$ cat config.mk
export PLATFORM = ihp-sg13g2
export DESIGN_NAME = gpmc_pwm_bank
export DESIGN_NICKNAME = d
export VERILOG_FILES = /design/src/rtl/gpmc_pwm_bank.sv
export SDC_FILE = /design/constraint.sdc
export NUM_CORES = 1
export LEC_CHECK = 0
export BUFFER_PORTS_ARGS = -buffer_cell sg13g2_buf_1
export CORE_ASPECT_RATIO = 0.6
export CORE_UTILIZATION = 50
export CTS_BUF_LIST = sg13g2_buf_8
export DETAILED_ROUTE_END_ITERATION = 8
export GPL_TIMING_DRIVEN = 0
export PLACE_DENSITY = 0.69
export SLEW_MARGIN = 20
export SYNTH_ARGS = -nofsm -noshare
export SYNTH_HDL_FRONTEND = slang
export SYNTH_SLANG_ARGS = --single-unit
$ cat constraint.sdc
create_clock -name clk -period 2.5 [get_ports clk]
set_input_delay 0.5 -clock clk [delete_from_list [all_inputs] [get_ports clk]]
set_output_delay 0.5 -clock clk [all_outputs]
set_load 0.02 [all_outputs]
$ cat src/rtl/gpmc_pwm_bank.sv
// GPMC-mapped PWM bank: double-buffered period/duty registers that load at each period wrap.
// Read data appears one clk after the strobe and pwm_out one clk after cnt; no backpressure (strobes are level-based).
module gpmc_pwm_bank #(
  parameter int ADDR_WIDTH = 5,
  parameter int DATA_WIDTH = 16,
  parameter int NUM_CH     = 4
) (
  input  logic                  clk,
  input  logic                  rst_n,
  input  logic                  cs,
  input  logic                  we,
  input  logic                  oe,
  input  logic [ADDR_WIDTH-1:0] address,
  input  logic [DATA_WIDTH-1:0] data_out,
  output logic [DATA_WIDTH-1:0] data_in,
  output logic [NUM_CH-1:0]     pwm_out,
  output logic                  period_tick
);

  localparam logic [ADDR_WIDTH-1:0] A_CTRL     = ADDR_WIDTH'(8'h00);
  localparam logic [ADDR_WIDTH-1:0] A_PRESCALE = ADDR_WIDTH'(8'h01);
  localparam logic [ADDR_WIDTH-1:0] A_PERIOD   = ADDR_WIDTH'(8'h02);
  localparam logic [ADDR_WIDTH-1:0] A_COUNT    = ADDR_WIDTH'(8'h10);
  localparam logic [ADDR_WIDTH-1:0] A_WRAPS    = ADDR_WIDTH'(8'h11);
  localparam logic [ADDR_WIDTH-1:0] A_ID       = ADDR_WIDTH'(8'h1F);
  localparam int                    DUTY_BASE  = 3;
  localparam logic [DATA_WIDTH-1:0] ID_VAL     = DATA_WIDTH'(16'hB3E0);

  logic [1:0]            ctrl;
  logic [DATA_WIDTH-1:0] prescale;
  logic [DATA_WIDTH-1:0] period;
  logic [DATA_WIDTH-1:0] duty [NUM_CH];
  logic [DATA_WIDTH-1:0] active_period;
  logic [DATA_WIDTH-1:0] active_duty [NUM_CH];
  logic [DATA_WIDTH-1:0] pre;
  logic [DATA_WIDTH-1:0] cnt;
  logic [15:0]           wraps;
  logic [DATA_WIDTH-1:0] rd_dat;

  logic wr, rd, en, inv, en_rise, tick, wrap;

  assign wr   = !cs && !we && oe;
  assign rd   = !cs && we && !oe;
  assign en   = ctrl[0];
  assign inv  = ctrl[1];
  assign tick = (pre == prescale);
  assign wrap = tick && (cnt == active_period);
  // Enabling restarts the period from a clean boundary with fresh shadows.
  assign en_rise = wr && (address == A_CTRL) && data_out[0] && !ctrl[0];

  always_comb begin
    rd_dat = '0;
    if (address == A_CTRL)     rd_dat = DATA_WIDTH'(ctrl);
    if (address == A_PRESCALE) rd_dat = prescale;
    if (address == A_PERIOD)   rd_dat = period;
    if (address == A_COUNT)    rd_dat = cnt;
    if (address == A_WRAPS)    rd_dat = DATA_WIDTH'(wraps);
    if (address == A_ID)       rd_dat = ID_VAL;
    for (int n = 0; n < NUM_CH; n++) begin
      if (address == ADDR_WIDTH'(DUTY_BASE + n)) rd_dat = duty[n];
    end
  end

  always_ff @(posedge clk or negedge rst_n) begin
    if (!rst_n) begin
      ctrl     <= '0;
      prescale <= '0;
      period   <= '0;
      for (int n = 0; n < NUM_CH; n++) duty[n] <= '0;
    end else if (wr) begin
      if (address == A_CTRL)     ctrl     <= data_out[1:0];
      if (address == A_PRESCALE) prescale <= data_out;
      if (address == A_PERIOD)   period   <= data_out;
      for (int n = 0; n < NUM_CH; n++) begin
        if (address == ADDR_WIDTH'(DUTY_BASE + n)) duty[n] <= data_out;
      end
    end
  end

  always_ff @(posedge clk or negedge rst_n) begin
    if (!rst_n) data_in <= '0;
    else        data_in <= rd ? rd_dat : '0;
  end

  always_ff @(posedge clk or negedge rst_n) begin
    if (!rst_n) begin
      pre           <= '0;
      cnt           <= '0;
      wraps         <= '0;
      period_tick   <= 1'b0;
      active_period <= '0;
      for (int n = 0; n < NUM_CH; n++) active_duty[n] <= '0;
    end else begin
      period_tick <= 1'b0;
      if (en_rise) begin
        pre           <= '0;
        cnt           <= '0;
        active_period <= period;
        active_duty   <= duty;
      end else if (!en) begin
        pre <= '0;
        cnt <= '0;
      end else if (tick) begin
        pre <= '0;
        if (wrap) begin
          cnt           <= '0;
          period_tick   <= 1'b1;
          wraps         <= wraps + 16'd1;
          active_period <= period;
          active_duty   <= duty;
        end else begin
          cnt <= cnt + 1'b1;
        end
      end else begin
        pre <= pre + 1'b1;
      end
    end
  end

  always_ff @(posedge clk or negedge rst_n) begin
    if (!rst_n) begin
      pwm_out <= '0;
    end else begin
      for (int n = 0; n < NUM_CH; n++) begin
        pwm_out[n] <= en ? ((cnt < active_duty[n]) ^ inv) : 1'b0;
      end
    end
  end

endmodule

Yosys cells after proc, flatten, opt, wreduce, memory -nomap -nowiden:

Index checks and enable logic that the tools add are counted.

* register bits after elaboration: 247
* output and inout bits: 21
* logic and storage cells: 101
* bits of input ports: 26

* multiplexer cells: 34
* bitwise operators: 5
* order comparisons: 4
* equality and inequality tests: 12
* reduce and logical (&&, ||, !) cells: 25
* add/sub/neg operators: 3

Operators by type and width (number)
* 16-bit two-way mux: 21
* 64-bit two-way mux: 4
* 16-bit less-than comparator: 4
* 16-bit by 1-bit adder with 16-bit output (second input constant): 3
* 16-bit equality test: 2
* 5-bit by 3-bit equality test with 1-bit output (second input constant): 3
* 5-bit equality test (second input constant): 3
* 2-bit AND reduction: 7
* 5-bit by 2-bit equality test with 1-bit output (second input constant): 2
* 1-bit logical AND: 8
* 1-bit two-way mux: 8
* 2-bit nonzero test: 3
* 5-bit by 1-bit equality test with 1-bit output (second input constant): 1
* 5-bit zero test: 1
* 1-bit zero test: 4
* 4-bit AND reduction: 1
* 1-bit bitwise XOR: 4
* 3-bit by 1-bit inequality test with 1-bit output (second input constant): 1
* 3-bit AND reduction: 1
* 2-bit two-way mux: 1
* 1-bit NOT: 1

Depth between registers and ports, before layout:

Gate-level depths: netlist of the first run.

* depth in word-level cells: 12
* depth in mapped cells: 13
* mapped depth without buffers: 10

Least setup slack after synthesis of the first run:

Ideal clock, no wire load.

* path type: register -> register
* start point: register pre[0]
* end point: register wraps[15]
* buffers on the path: 3
* setup time: 122 ps
* cell stages (with the launch flop): 14
* arrival: 1815 ps
* clock period less this slack: 1937 ps
* required time: 2378 ps
* path slack: 563 ps
* cell sequence: dfrbpq_1 -> buf_8 -> xor2_1 -> nor4_2 -> nand4_1 -> buf_4 -> nor4_2 -> and4_1 -> buf_4 -> and3_2 -> nand3_1 -> nor2_2 -> nand4_1 -> xnor2_1

* cells in the longest elaborated chain, start to end: 3

Ends and longest elaborated chain
* from (decl): RTL line 35 `logic [DATA_WIDTH-1:0] pre;`
* from (signal assigned): RTL line 115 `pre <= pre + 1'b1;`
* 16-bit equality test (*): RTL line 46 `assign tick = (pre == prescale);`
* 1-bit logical AND: RTL line 47 `assign wrap = tick && (cnt == active_period);`
* 4-bit AND reduction (no line) (*)
* to (signal assigned): RTL line 108 `wraps <= wraps + 16'd1;`
* to (decl): RTL line 37 `logic [15:0] wraps;`

Every way passes the cells marked *; elsewhere a longest branch is shown, timed or not.
A chain may end at the register's enable or synchronous reset.

Worst setup path after layout of the first run:

* start point: register cnt[13]
* end point: register active_duty[23] (netlist bit)

* cells in the longest elaborated chain, start to end: 4

Ends and longest elaborated chain
* from (decl): RTL line 36 `logic [DATA_WIDTH-1:0] cnt;`
* from (signal assigned): RTL line 112 `cnt <= cnt + 1'b1;`
* 16-bit equality test: RTL line 47
* 1-bit logical AND: RTL line 47
* 2-bit nonzero test (no line)
* 3-bit AND reduction (no line)
* to (signal assigned): RTL line 99 `active_duty <= duty;`
* to (signal assigned): RTL line 110 `active_duty <= duty;`
* to (decl): RTL line 34 `logic [DATA_WIDTH-1:0] active_duty [NUM_CH];`

Every way passes these cells.

==> summary.md, run 1 <==
| Metric | Value |
|---|---|
| Clk_skew | 0.0168 ns |
| Synthesized area per cell | 20.3 sq um |
| Initial antenna violation count | 0 |
| Initial drt markers | 519 |
| Number of global-route vias before repair | around 9000 |
| Critical path endpoint category | flip-flop |
| Worst setup SP type | flip-flop |
| Cells after Synth | about 1100 |
| Routability cong. | 0.507 |
| CTS H-Tree Depth | 3 |
| Placed insts | 1189 |
| Kind of critical path | flip-flop to flip-flop |
| Worst Path Max Fanout | 8 |
| Root Driver | buf_8 |
| Gr ovfl total | 0 |
| WL final | between 40000 and 50000 um |
| Global-route wire length before repair | 70000 um |
| Clock buffer count from CTS | 40 |
| Pre-Repair DR Iteration Count | 6 |
| Worst hold path class | flip-flop to flip-flop |
| PwrDens | between 400 and 500 mW/mm^2 |
| Dominant synthesized flop cell | dfrbpq_1 |
| CTS tree | done |
| Max Slew Vio Count | 0 |
| CP Data Arrival Time | 2.52 ns |
| Compound-gate portion of the synthesized area | under 10% |
| Max-fanout violation count | 0 |
| Post-route ant nets | 0 |
| Routed WL per cell | 38.5 um |
| Layout area overhead | 9.36% |
| Initial Util | around 50% |
| DP Wirelength | 37500 um |
| FP Rows | 42 |
| Via count | ~8500 |
| Distinct cells, synth | 33 |
| Worst-path clk slew | 0.04 ns |
| Actual slew at the worst max-slew pin | 0.680 ns |
| Max IR drop VDD | 6.27 mV |
| Final std cells w/o fill | 1236 |
| Simple-gate share of the synthesized area | between 10% and 20% |
| Pleak | about 1300 nW |
| Mapped Nets | 1088 |
| Final Hold Violating Endpoints | 0 |
| Die extent in x | between 300 and 400 um |
| Ys Warns | 1 |
| PnR Total Power | 10.9 mW |
| Die H | 196 um |
| I/O pin count | 47 |
| Core outline area | 0.0424 sq mm |
| Hold WS | 0.282 ns |
| XOR/XNOR Fraction of Synth Area | 5.33% |
| Share of cells above drive strength 1 | 6.47% |
| Mean number of vias per cell | 6.86 |
| Inserted Diodes | 0 |
| Clk buf depth | 3 |
| Largest family of logic cells by synthesized area | multiplexers |
| Nets | 1262 |
| CP required | approximately 2.7 ns |
| Clock sinks | 247 |
| Final instance area | approximately 0.024 sq mm |
| MaxCap Viol Count | 0 |
| Post-route DRC | 0 |
| Final core occ | 55.4% |
| Synthesized cell area | 0.0215 sq mm |
| Total global-route track usage | 10.5% |
| Setup violations, final | 0 |
| Status | complete, no violations |
| Final TNS setup | 0 ns |
| RSZ-0062 raised after global routing | no |
| Place WS | -0.296 ns |
| Die area | between 0.05 and 0.06 sq mm |
| Multiplexer share of the synthesized area | 14.1% |
| Tap cells | 0 |
| Fmax | roughly 420 MHz |
| Sequential area share after synthesis | between 50% and 60% |
| Period utilisation layout | 94.8% |
| PortBufs | 42 |
| Register bit count reported by yosys | 247 |
| Largest net degree at the start of global routing | 9 |
| Relative slew slack | about 73% |
| R2r setup slk | roughly 0.13 ns |
| Final min period | 2.37 ns |
| Clock Latency Late Sink | 0.29 ns |
| Min setup slack post-route | roughly 0.13 ns |
| DP Area | 0.0224 sq mm |
worst max-delay path: stages, from the launching register on:
cell	delay (ns)
dfrbpq_1	0.18
buf_8	0.07
buf_2	0.14
xor2_1	0.13
nor4_1	0.16
nand4_1	0.14
buf_2	0.12
nor2_1	0.18
nand2_2	0.14
o21ai_1	0.06
buf_1	0.11
buf_2	0.10
buf_2	0.15
buf_1	0.16
buf_2	0.18
nand2_1	0.15
o21ai_1	0.06
cell type report:
type	count	area [sq um]
multi-input combinational	705	8520
inverter	41	223
clock buffer	41	967
sequential	247	12100
buffer	69	688
clock inverter	1	5.44
fill	2203	18900
timing repair buffer	132	1020
sequential cells by signal (all words and copies together), names as in the netlist:
register       cells
active_duty       64
active_period     16
cnt               16
ctrl               2
data_in           16
duty              64
period            16
period_tick        1
pre               16
prescale          16
pwm_out            4
wraps             16
Yosys cell counts (2+ instances only):
cell type | n | area share [%]
and2_1 | 19 | 0.80
nor2_1 | 66 | 2.2
and4_1 | 10 | 0.67
nand3_1 | 25 | 1.1
or2_1 | 2 | 0.084
nand2_1 | 69 | 2.3
nand4_1 | 24 | 1.2
a21oi_1 | 28 | 1.2
buf_8 | 6 | 0.66
a22oi_1 | 60 | 3.0
nor2b_1 | 25 | 1.1
buf_4 | 6 | 0.40
nor3_1 | 17 | 0.72
and3_1 | 5 | 0.30
mux2_1 | 167 | 14
nand2b_1 | 24 | 1.0
a21o_1 | 3 | 0.18
buf_2 | 4 | 0.17
buf_1 | 52 | 1.8
a221oi_1 | 15 | 1.0
dfrbpq_1 | 247 | 56
o21ai_1 | 43 | 1.8
inv_1 | 41 | 1.0
xnor2_1 | 30 | 2.0
nor4_1 | 16 | 0.81
xor2_1 | 49 | 3.3
nor4_2 | 3 | 0.30
placed cells by master, fill, tap and decap left out:
cell type,n
nor2_1,66
nor2b_1,25
xnor2_1,30
xor2_1,49
nor2_2,1
buf_2,12
or2_1,2
dfrbpq_1,247
and2_1,19
nand2_2,1
mux2_1,167
nand3b_1,1
buf_1,170
and3_1,5
a21oi_1,28
nand4_1,24
nand3_1,25
a22oi_1,60
buf_16,1
buf_4,12
and4_1,10
or4_1,1
a21o_1,3
or3_1,1
and3_2,1
a221oi_1,15
nand2_1,68
buf_8,47
nor4_1,14
inv_1,42
nand2b_1,24
o21ai_1,43
nor3_1,17
nor4_2,5
worst paths after layout:
check                           cells after the start      start              end
worst max register to register                     16    cnt[13]  active_duty[23]
max in group asynchronous                           6      rst_n         duty[41]
worst min-delay path                                1  wraps[15]        wraps[15]
worst max-delay path                               16    cnt[13]  active_duty[23]
worst min register to register                      1  wraps[15]        wraps[15]
min in group asynchronous                           3      rst_n         wraps[4]
routing by layer:
metal | routed length [um] | GRT usage [%] | vias to the layer above
Metal3 | 26500 | 21.2 | 193
Metal4 | 1090 | 0.0435 | 8
Metal2 | 19900 | 20.4 | 3995
Metal1 | - | - | 4288
Metal5 | 124 | 0 | -
cells by family after synthesis:
group | after synthesis
buffers and inverters | 110
AO/OA/AOI/OAI | 149
flip-flops | 247
XOR/XNOR | 79
AND/OR/NAND/NOR | 310
multiplexers | 167
power by group:
part	total [mW]	switching, mW	internal [mW]
Clock	2.21	0.999	1.21
Sequential	6.61	0.333	6.28
Combinational	2.09	1.07	1.02
Total	10.9	2.40	8.51
repair_timing:
action / in CTS / in global routing
pin swaps: 2 / 3
hold endpoints to repair: 0 / 0
resized for setup: 10 / 11
setup buffers: 4 / 1
endpoints found under the setup margin: 54 / 45
hold buffers: 0 / 0
Power figures use the tool's default switching activity.
==> run 2, diff against run 1 <==
--- a/config.mk
+++ b/config.mk
@@ -12,6 +12,7 @@
 export DETAILED_ROUTE_END_ITERATION = 8
 export GPL_TIMING_DRIVEN = 0
 export PLACE_DENSITY = 0.69
+export REMOVE_ABC_BUFFERS = 1
 export SLEW_MARGIN = 20
 export SYNTH_ARGS = -nofsm -noshare
 export SYNTH_HDL_FRONTEND = slang
==> run 2 against run 1 <==
- first-iteration DRC count rose by 21%
- highest routed layer unchanged
- largest cell class unchanged
- worst setup slack worse by 0.040 ns
- routed wire length grew 3.0%
- via count rose by 1.1%
==> summary.md, run 2 (synthesis results as in run 1) <==
| Metric | Value |
|---|---|
| WL final | 49000 um (+3.0%) |
| Routability cong. | 0.476 (-6.1%) |
| Root Driver | buf_8 |
| Post-route ant nets | 0 (unchanged) |
| Initial antenna violation count | 0 (unchanged) |
| RSZ-0062 raised after global routing | yes |
| Via count | 8581 (+1.1%) |
| Final min period | 2.41 ns (+0.0401 ns) |
| CP required | 2.66 ns (about the same) |
| Share of cells above drive strength 1 | 6.58% (+0.11 points) |
| Crit. Startpoint | address[3] |
| Kind of critical path | input pin to flip-flop |
| Die area | 0.0592 sq mm (unchanged) |
| Worst Path Max Fanout | 8 (unchanged) |
| Tap cells | 0 (unchanged) |
| Setup violations, final | 0 (unchanged) |
| Pleak | 1340 nW (+1.5%) |
| Status | complete, no violations |
| Die extent in x | 303 um (unchanged) |
| FP Rows | 42 (unchanged) |
| Final std cells w/o fill | 1200 (-2.9%) |
| Fmax | 415 MHz (-1.7%) |
| Worst-path clk slew | 0.03 ns (about the same) |
| Int Power | 8.49 mW (-0.17%) |
| Clock sinks | 247 (unchanged) |
| CP Data Arrival Time | 2.57 ns (+0.05 ns) |
| Sw frac | 22.6% (+0.59 points) |
| Sw Pwr | 2.48 mW (+3.3%) |
| Largest net degree at the start of global routing | 9 (unchanged) |
| Relative slew slack | 69.5% (-3.3 points) |
| Hold WS | 0.296 ns (+0.0136 ns) |
| I/O pin count | 47 (unchanged) |
| Post-route DRC | 0 (unchanged) |
| Clock Latency Late Sink | 0.29 ns (about the same) |
| Critical path endpoint category | flip-flop |
| Combinational group share of total power | 19.5% (+0.4 points) |
| Max-fanout violation count | 0 (unchanged) |
| Commonest non-fill, non-tap cell in the layout | dfrbpq_1 |
| Layout area overhead | 7.77% |
| Inserted Diodes | 0 (unchanged) |
| Initial drt markers | 626 (+21%) |
| Routed WL per cell | 40.8 um (+6.1%) |
| Reg power frac | 60.4% (-0.2 points) |
| Clock buffer count from CTS | 40 (unchanged) |
| Mean number of vias per cell | 7.15 (+4.2%) |
| Clock share of power | 20.1% (-0.2 points) |
| Number of global-route vias before repair | 8962 (+0.10%) |
| Biggest regs | active_duty: 64 flops, duty: 64 flops |
| PwrDens | 473 mW/mm^2 (+2.1%) |
| Initial Util | 50.7% (unchanged) |
| Global-route wire length before repair | 71200 um (+1.7%) |
| Clk buf depth | 3 (unchanged) |
| Clk_skew | 0.0114 ns (-0.00535 ns) |
| Placed insts | 1150 (-3.3%) |
| Pre-Repair DR Iteration Count | 5 (-1) |
| Final Hold Violating Endpoints | 0 (unchanged) |
| Most frequent cells in the layout | dfrbpq_1 (245), mux2_1 (167), buf_1 (140), nand2_1 (69), nor2_1 (66) |
| Total global-route track usage | 10.7% (+0.20 points) |
| Worst setup SP type | input pin |
| Worst r2r src | cnt[6] |
| DP Wirelength | 37100 um (-1.1%) |
| Nets | 1226 (-2.9%) |
| Cts hold-fix bufs | 0 (unchanged) |
| Actual slew at the worst max-slew pin | 0.764 ns (+0.0838 ns) |
| Period utilisation layout | 96.4% (+1.6 points) |
| PortBufs | 46 (+9.5%) |
| MaxCap Viol Count | 0 (unchanged) |
| Max Slew Vio Count | 0 (unchanged) |
| Gr ovfl total | 0 (unchanged) |
| Max IR drop VDD | 34.2 mV (+450%) |
| CTS H-Tree Depth | 3 (unchanged) |
| Worst hold path class | flip-flop to flip-flop |
| Die H | 196 um (unchanged) |
| CTS tree | done |
| Hold Crit Start | wraps[7] |
| Core outline area | 0.0424 sq mm (unchanged) |
[run 2: cell count changes in the layout (fill, tap and decap cells not counted), sizes merged]
cell | previous run | this run
buf | 242 | 206
[run 2: timing repair]
item                       CTS  global route
gates cloned                 0             0
pin swaps                    4            13
resized for setup            9            32
setup buffers                6             4
setup endpoints to repair   87           130
[run 2: worst paths after layout]
| check | slack [ns] | cells after the start | endpoint |
|---|---|---|---|
| worst max-delay path | 0.09 | 8 | period[15] |
| worst max register to register | 0.14 | 14 | wraps[14] |
| worst min-delay path | 0.30 | 1 | wraps[7] |
| worst min register to register | 0.30 | 1 | wraps[7] |
| max in group asynchronous | 0.85 | 6 | duty[25] |
| min in group asynchronous | 0.80 | 3 | period[2] |
[run 2: layer usage]
metal / up-vias / global-route usage [%] / wire, um
Metal5: - / 0 / 49
Metal1: 4213 / - / -
Metal3: 243 / 21.1 / 26700
Metal4: 8 / 0.101 / 1150
Metal2: 4117 / 21.4 / 21100
[run 2: area by class of cell]
class                   count  area, sq um
fillers                  2206        19300
flip-flops and latches    247        12100
multi-input cells         705         8550
inverters                  41          223
clock inverters             1         5.44
clock buffers              41          967
repair buffers            165         1330
[run 2: worst max-delay path, stage by stage]
cell and delay [ns]:
buf_1 0.07, nor3_1 0.21, and2_1 0.26, buf_1 0.38, buf_1 0.32, and2_1 0.24, buf_1 0.35, mux2_1 0.24
[run 2: power by group through the flow]
stage,Combinational (mW),Clock (mW),Sequential (mW)
6_report,2.14,2.21,6.63
5_1_grt,2.33,2.34,6.67
3_5_place_dp,2.02,0,6.66
4_1_cts,2.09,2.20,6.61
3_3_place_gp,2.09,0,6.72
2_1_floorplan,1.52,0,6.57
[run 2: through the flow]
stage	setup TNS, ns	power [mW]	utilization (%)	cell area, sq um	setup WS, ns
CTS	-0.0234	10.9	54.3	23000	-0.0234
global route	-0.0960	11.3	54.6	23200	-0.0485
floorplan	-174.10	8.09	-	20800	-2.19
detailed placement	-26.81	8.68	51.7	22000	-0.506
finish	0	11.0	54.6	23200	0.0910
global placement	-1372.99	8.81	49.8	21200	-4.21
==> run 3, diff against run 2 <==
--- a/config.mk
+++ b/config.mk
@@ -8,11 +8,13 @@
 export BUFFER_PORTS_ARGS = -buffer_cell sg13g2_buf_1
 export CORE_ASPECT_RATIO = 0.6
 export CORE_UTILIZATION = 50
-export CTS_BUF_LIST = sg13g2_buf_8
+export CTS_BUF_LIST = sg13g2_buf_8 sg13g2_buf_16
 export DETAILED_ROUTE_END_ITERATION = 8
 export GPL_TIMING_DRIVEN = 0
+export MAX_ROUTING_LAYER = Metal4
 export PLACE_DENSITY = 0.69
 export REMOVE_ABC_BUFFERS = 1
+export SKIP_LAST_GASP = 1
 export SLEW_MARGIN = 20
 export SYNTH_ARGS = -nofsm -noshare
 export SYNTH_HDL_FRONTEND = slang
==> run 3 against run 2 <==
- sequential power is essentially flat
- non-clock buffer count is the same
- combinational power is essentially flat
- via count shrank 0.28%
- critical endpoint is now prescale[11]
- largest cell class unchanged
==> summary.md, run 3 (synthesis results as in run 1) <==
| Metric | Value |
|---|---|
| CTS H-Tree Depth | 3 (unchanged) |
| Combinational group share of total power | 17.9% (-1.6 points) |
| Max-fanout violation count | 0 (unchanged) |
| Via count | 8557 (-0.28%) |
| Root Driver | buf_8 |
| Final core occ | 56.3% (+1.7 points) |
| Sw frac | 22.1% (-0.47 points) |
| Max IR drop VDD | 39.1 mV (+14%) |
| Worst setup SP type | input pin |
| Share of cells above drive strength 1 | 6.83% (+0.25 points) |
| Post-route ant nets | 0 (unchanged) |
| Worst hold path class | flip-flop to flip-flop |
| Fmax | 411 MHz (-0.89%) |
| Tap cells | 0 (unchanged) |
| Final std cells w/o fill | 1200 (unchanged) |
| Gr ovfl total | 0 (unchanged) |
| Kind of critical path | input pin to flip-flop |
| Nets | 1226 (unchanged) |
| Worst-path clk slew | 0.02 ns (about the same) |
| Global-route wire length before repair | 71900 um (+0.97%) |
| WL final | 49100 um (+0.21%) |
| Final min period | 2.43 ns (+0.0215 ns) |
| Most frequent cells in the layout | dfrbpq_1 (244), mux2_1 (167), buf_1 (138), nand2_1 (69), nor2_1 (66) |
| Final Hold Violating Endpoints | 0 (unchanged) |
| Relative slew slack | 71.2% (+1.7 points) |
| FP Rows | 42 (unchanged) |
| Critical path endpoint category | flip-flop |
| Setup violations, final | 0 (unchanged) |
| Total global-route track usage | 14.9% (+4.2 points) |
| Routability cong. | 0.587 (+23%) |
| Pleak | 1320 nW (-1.5%) |
| DP Wirelength | 37100 um (unchanged) |
| Clock sinks | 247 (unchanged) |
| Die H | 196 um (unchanged) |
| Actual slew at the worst max-slew pin | 0.721 ns (-0.0426 ns) |
| Cts hold-fix bufs | 0 (unchanged) |
| Status | complete, no violations |
| Clock buffer count from CTS | 40 (unchanged) |
| PwrDens | 506 mW/mm^2 (+7.0%) |
| Die extent in x | 303 um (unchanged) |
| Clock share of power | 27.2% (+7.1 points) |
| Routed WL per cell | 40.9 um (+0.21%) |
| Mean number of vias per cell | 7.13 (-0.28%) |
| Placed insts | 1150 (unchanged) |
| Number of global-route vias before repair | 9100 (+1.5%) |
| Fillers | 2144 (-2.8%) |
| Largest net degree at the start of global routing | 9 (unchanged) |
| CTS tree | done |
| CP Data Arrival Time | 2.61 ns (+0.04 ns) |
| MaxCap Viol Count | 0 (unchanged) |
| Commonest non-fill, non-tap cell in the layout | dfrbpq_1 |
| Die area | 0.0592 sq mm (unchanged) |
| Worst Path Max Fanout | 8 (unchanged) |
| PortBufs | 46 (unchanged) |
| CP required | 2.68 ns (+0.02 ns) |
| Initial Util | 50.7% (unchanged) |
| Reg power frac | 54.9% (-5.5 points) |
| Period utilisation layout | 97.2% (+0.86 points) |
| Post-route DRC | 0 (unchanged) |
| Clk_skew | 0.0117 ns (+0.000260 ns) |
| Max Slew Vio Count | 0 (unchanged) |
| Core outline area | 0.0424 sq mm (unchanged) |
| I/O pin count | 47 (unchanged) |
| Biggest regs | active_duty: 64 flops, duty: 64 flops |
| Sw Pwr | 2.67 mW (+7.9%) |
| Int Power | 9.42 mW (+11%) |
| Initial antenna violation count | 0 (unchanged) |
| Pre-Repair DR Iteration Count | 4 (-1) |
| Clk buf depth | 3 (unchanged) |
| RSZ-0062 raised after global routing | yes |
| Inserted Diodes | 0 (unchanged) |
| Layout area overhead | 11.0% |
| Initial drt markers | 529 (-15%) |
| Clock Latency Late Sink | 0.30 ns (about the same) |
## run 3: changes by cell type in the layout (fill, tap and decap cells not counted)
cell / change
dfrbpq_1: -1
dfrbpq_2: +1
buf_8: -32
buf_2: +2
buf_16: +32
buf_1: -2
## run 3: path summary, 6_finish.rpt
check	from	end	slack [ns]	cells past startpoint
worst max-delay path	address[3]	prescale[11]	0.07	8
max in group asynchronous	rst_n	duty[25]	0.88	6
worst min-delay path	wraps[15]	wraps[15]	0.29	1
min in group asynchronous	rst_n	period[2]	0.78	3
worst max register to register	cnt[0]	wraps[15]	0.08	13
worst min register to register	wraps[15]	wraps[15]	0.29	1
## run 3: cell type report
type,instances,area (sq um),area share [%]
clock inverters,1,5.44,0.0228
multi-input cells,705,8550,35.8
flip-flops and latches,247,12100,50.7
repair buffers,165,1340,5.60
clock buffers,41,1660,6.97
inverters,41,223,0.934
## run 3: worst max-delay path, stage by stage
cell,delay (ns)
buf_1,0.07
nor3_1,0.22
nor2b_2,0.28
buf_1,0.37
buf_1,0.34
and2_1,0.24
buf_1,0.35
mux2_1,0.24
## run 3: power by group through the flow
stage / Clock, mW / Sequential, mW / Combinational (mW)
6_report: 3.29 / 6.64 / 2.16
5_1_grt: 3.42 / 6.69 / 2.33
4_1_cts: 3.27 / 6.62 / 2.10
3_5_place_dp: 0 / 6.66 / 2.02
3_3_place_gp: 0 / 6.72 / 2.09
2_1_floorplan: 0 / 6.57 / 1.52
## run 3: per-layer routing
| layer | wire (um) | global-route usage, % |
|---|---|---|
| Metal3 | 26800 | 21.1 |
| Metal2 | 20600 | 21.4 |
| Metal5 | 0 | - |
| Metal4 | 1670 | 0.377 |
## run 3: stage by stage
stage	power (mW)	worst slack (ns)	hold slack [ns]	setup TNS (ns)	instance area, sq um
final	12.1	0.0695	0.290	0	23900
after global routing	12.4	-0.0484	0.306	-0.0889	23900
after CTS	12.0	-0.0282	0.291	-0.0282	23700
after detailed placement	8.68	-0.506	0.285	-26.81	22000
after global placement	8.81	-4.21	0.276	-1372.99	21200
after floorplan	8.09	-2.19	0.261	-174.10	20800
## run 3: timing repair
item,in CTS,in global routing
pin swaps,4,12
endpoints found under the setup margin,85,134
cloned,0,0
setup buffers,6,4
resized for setup,9,35
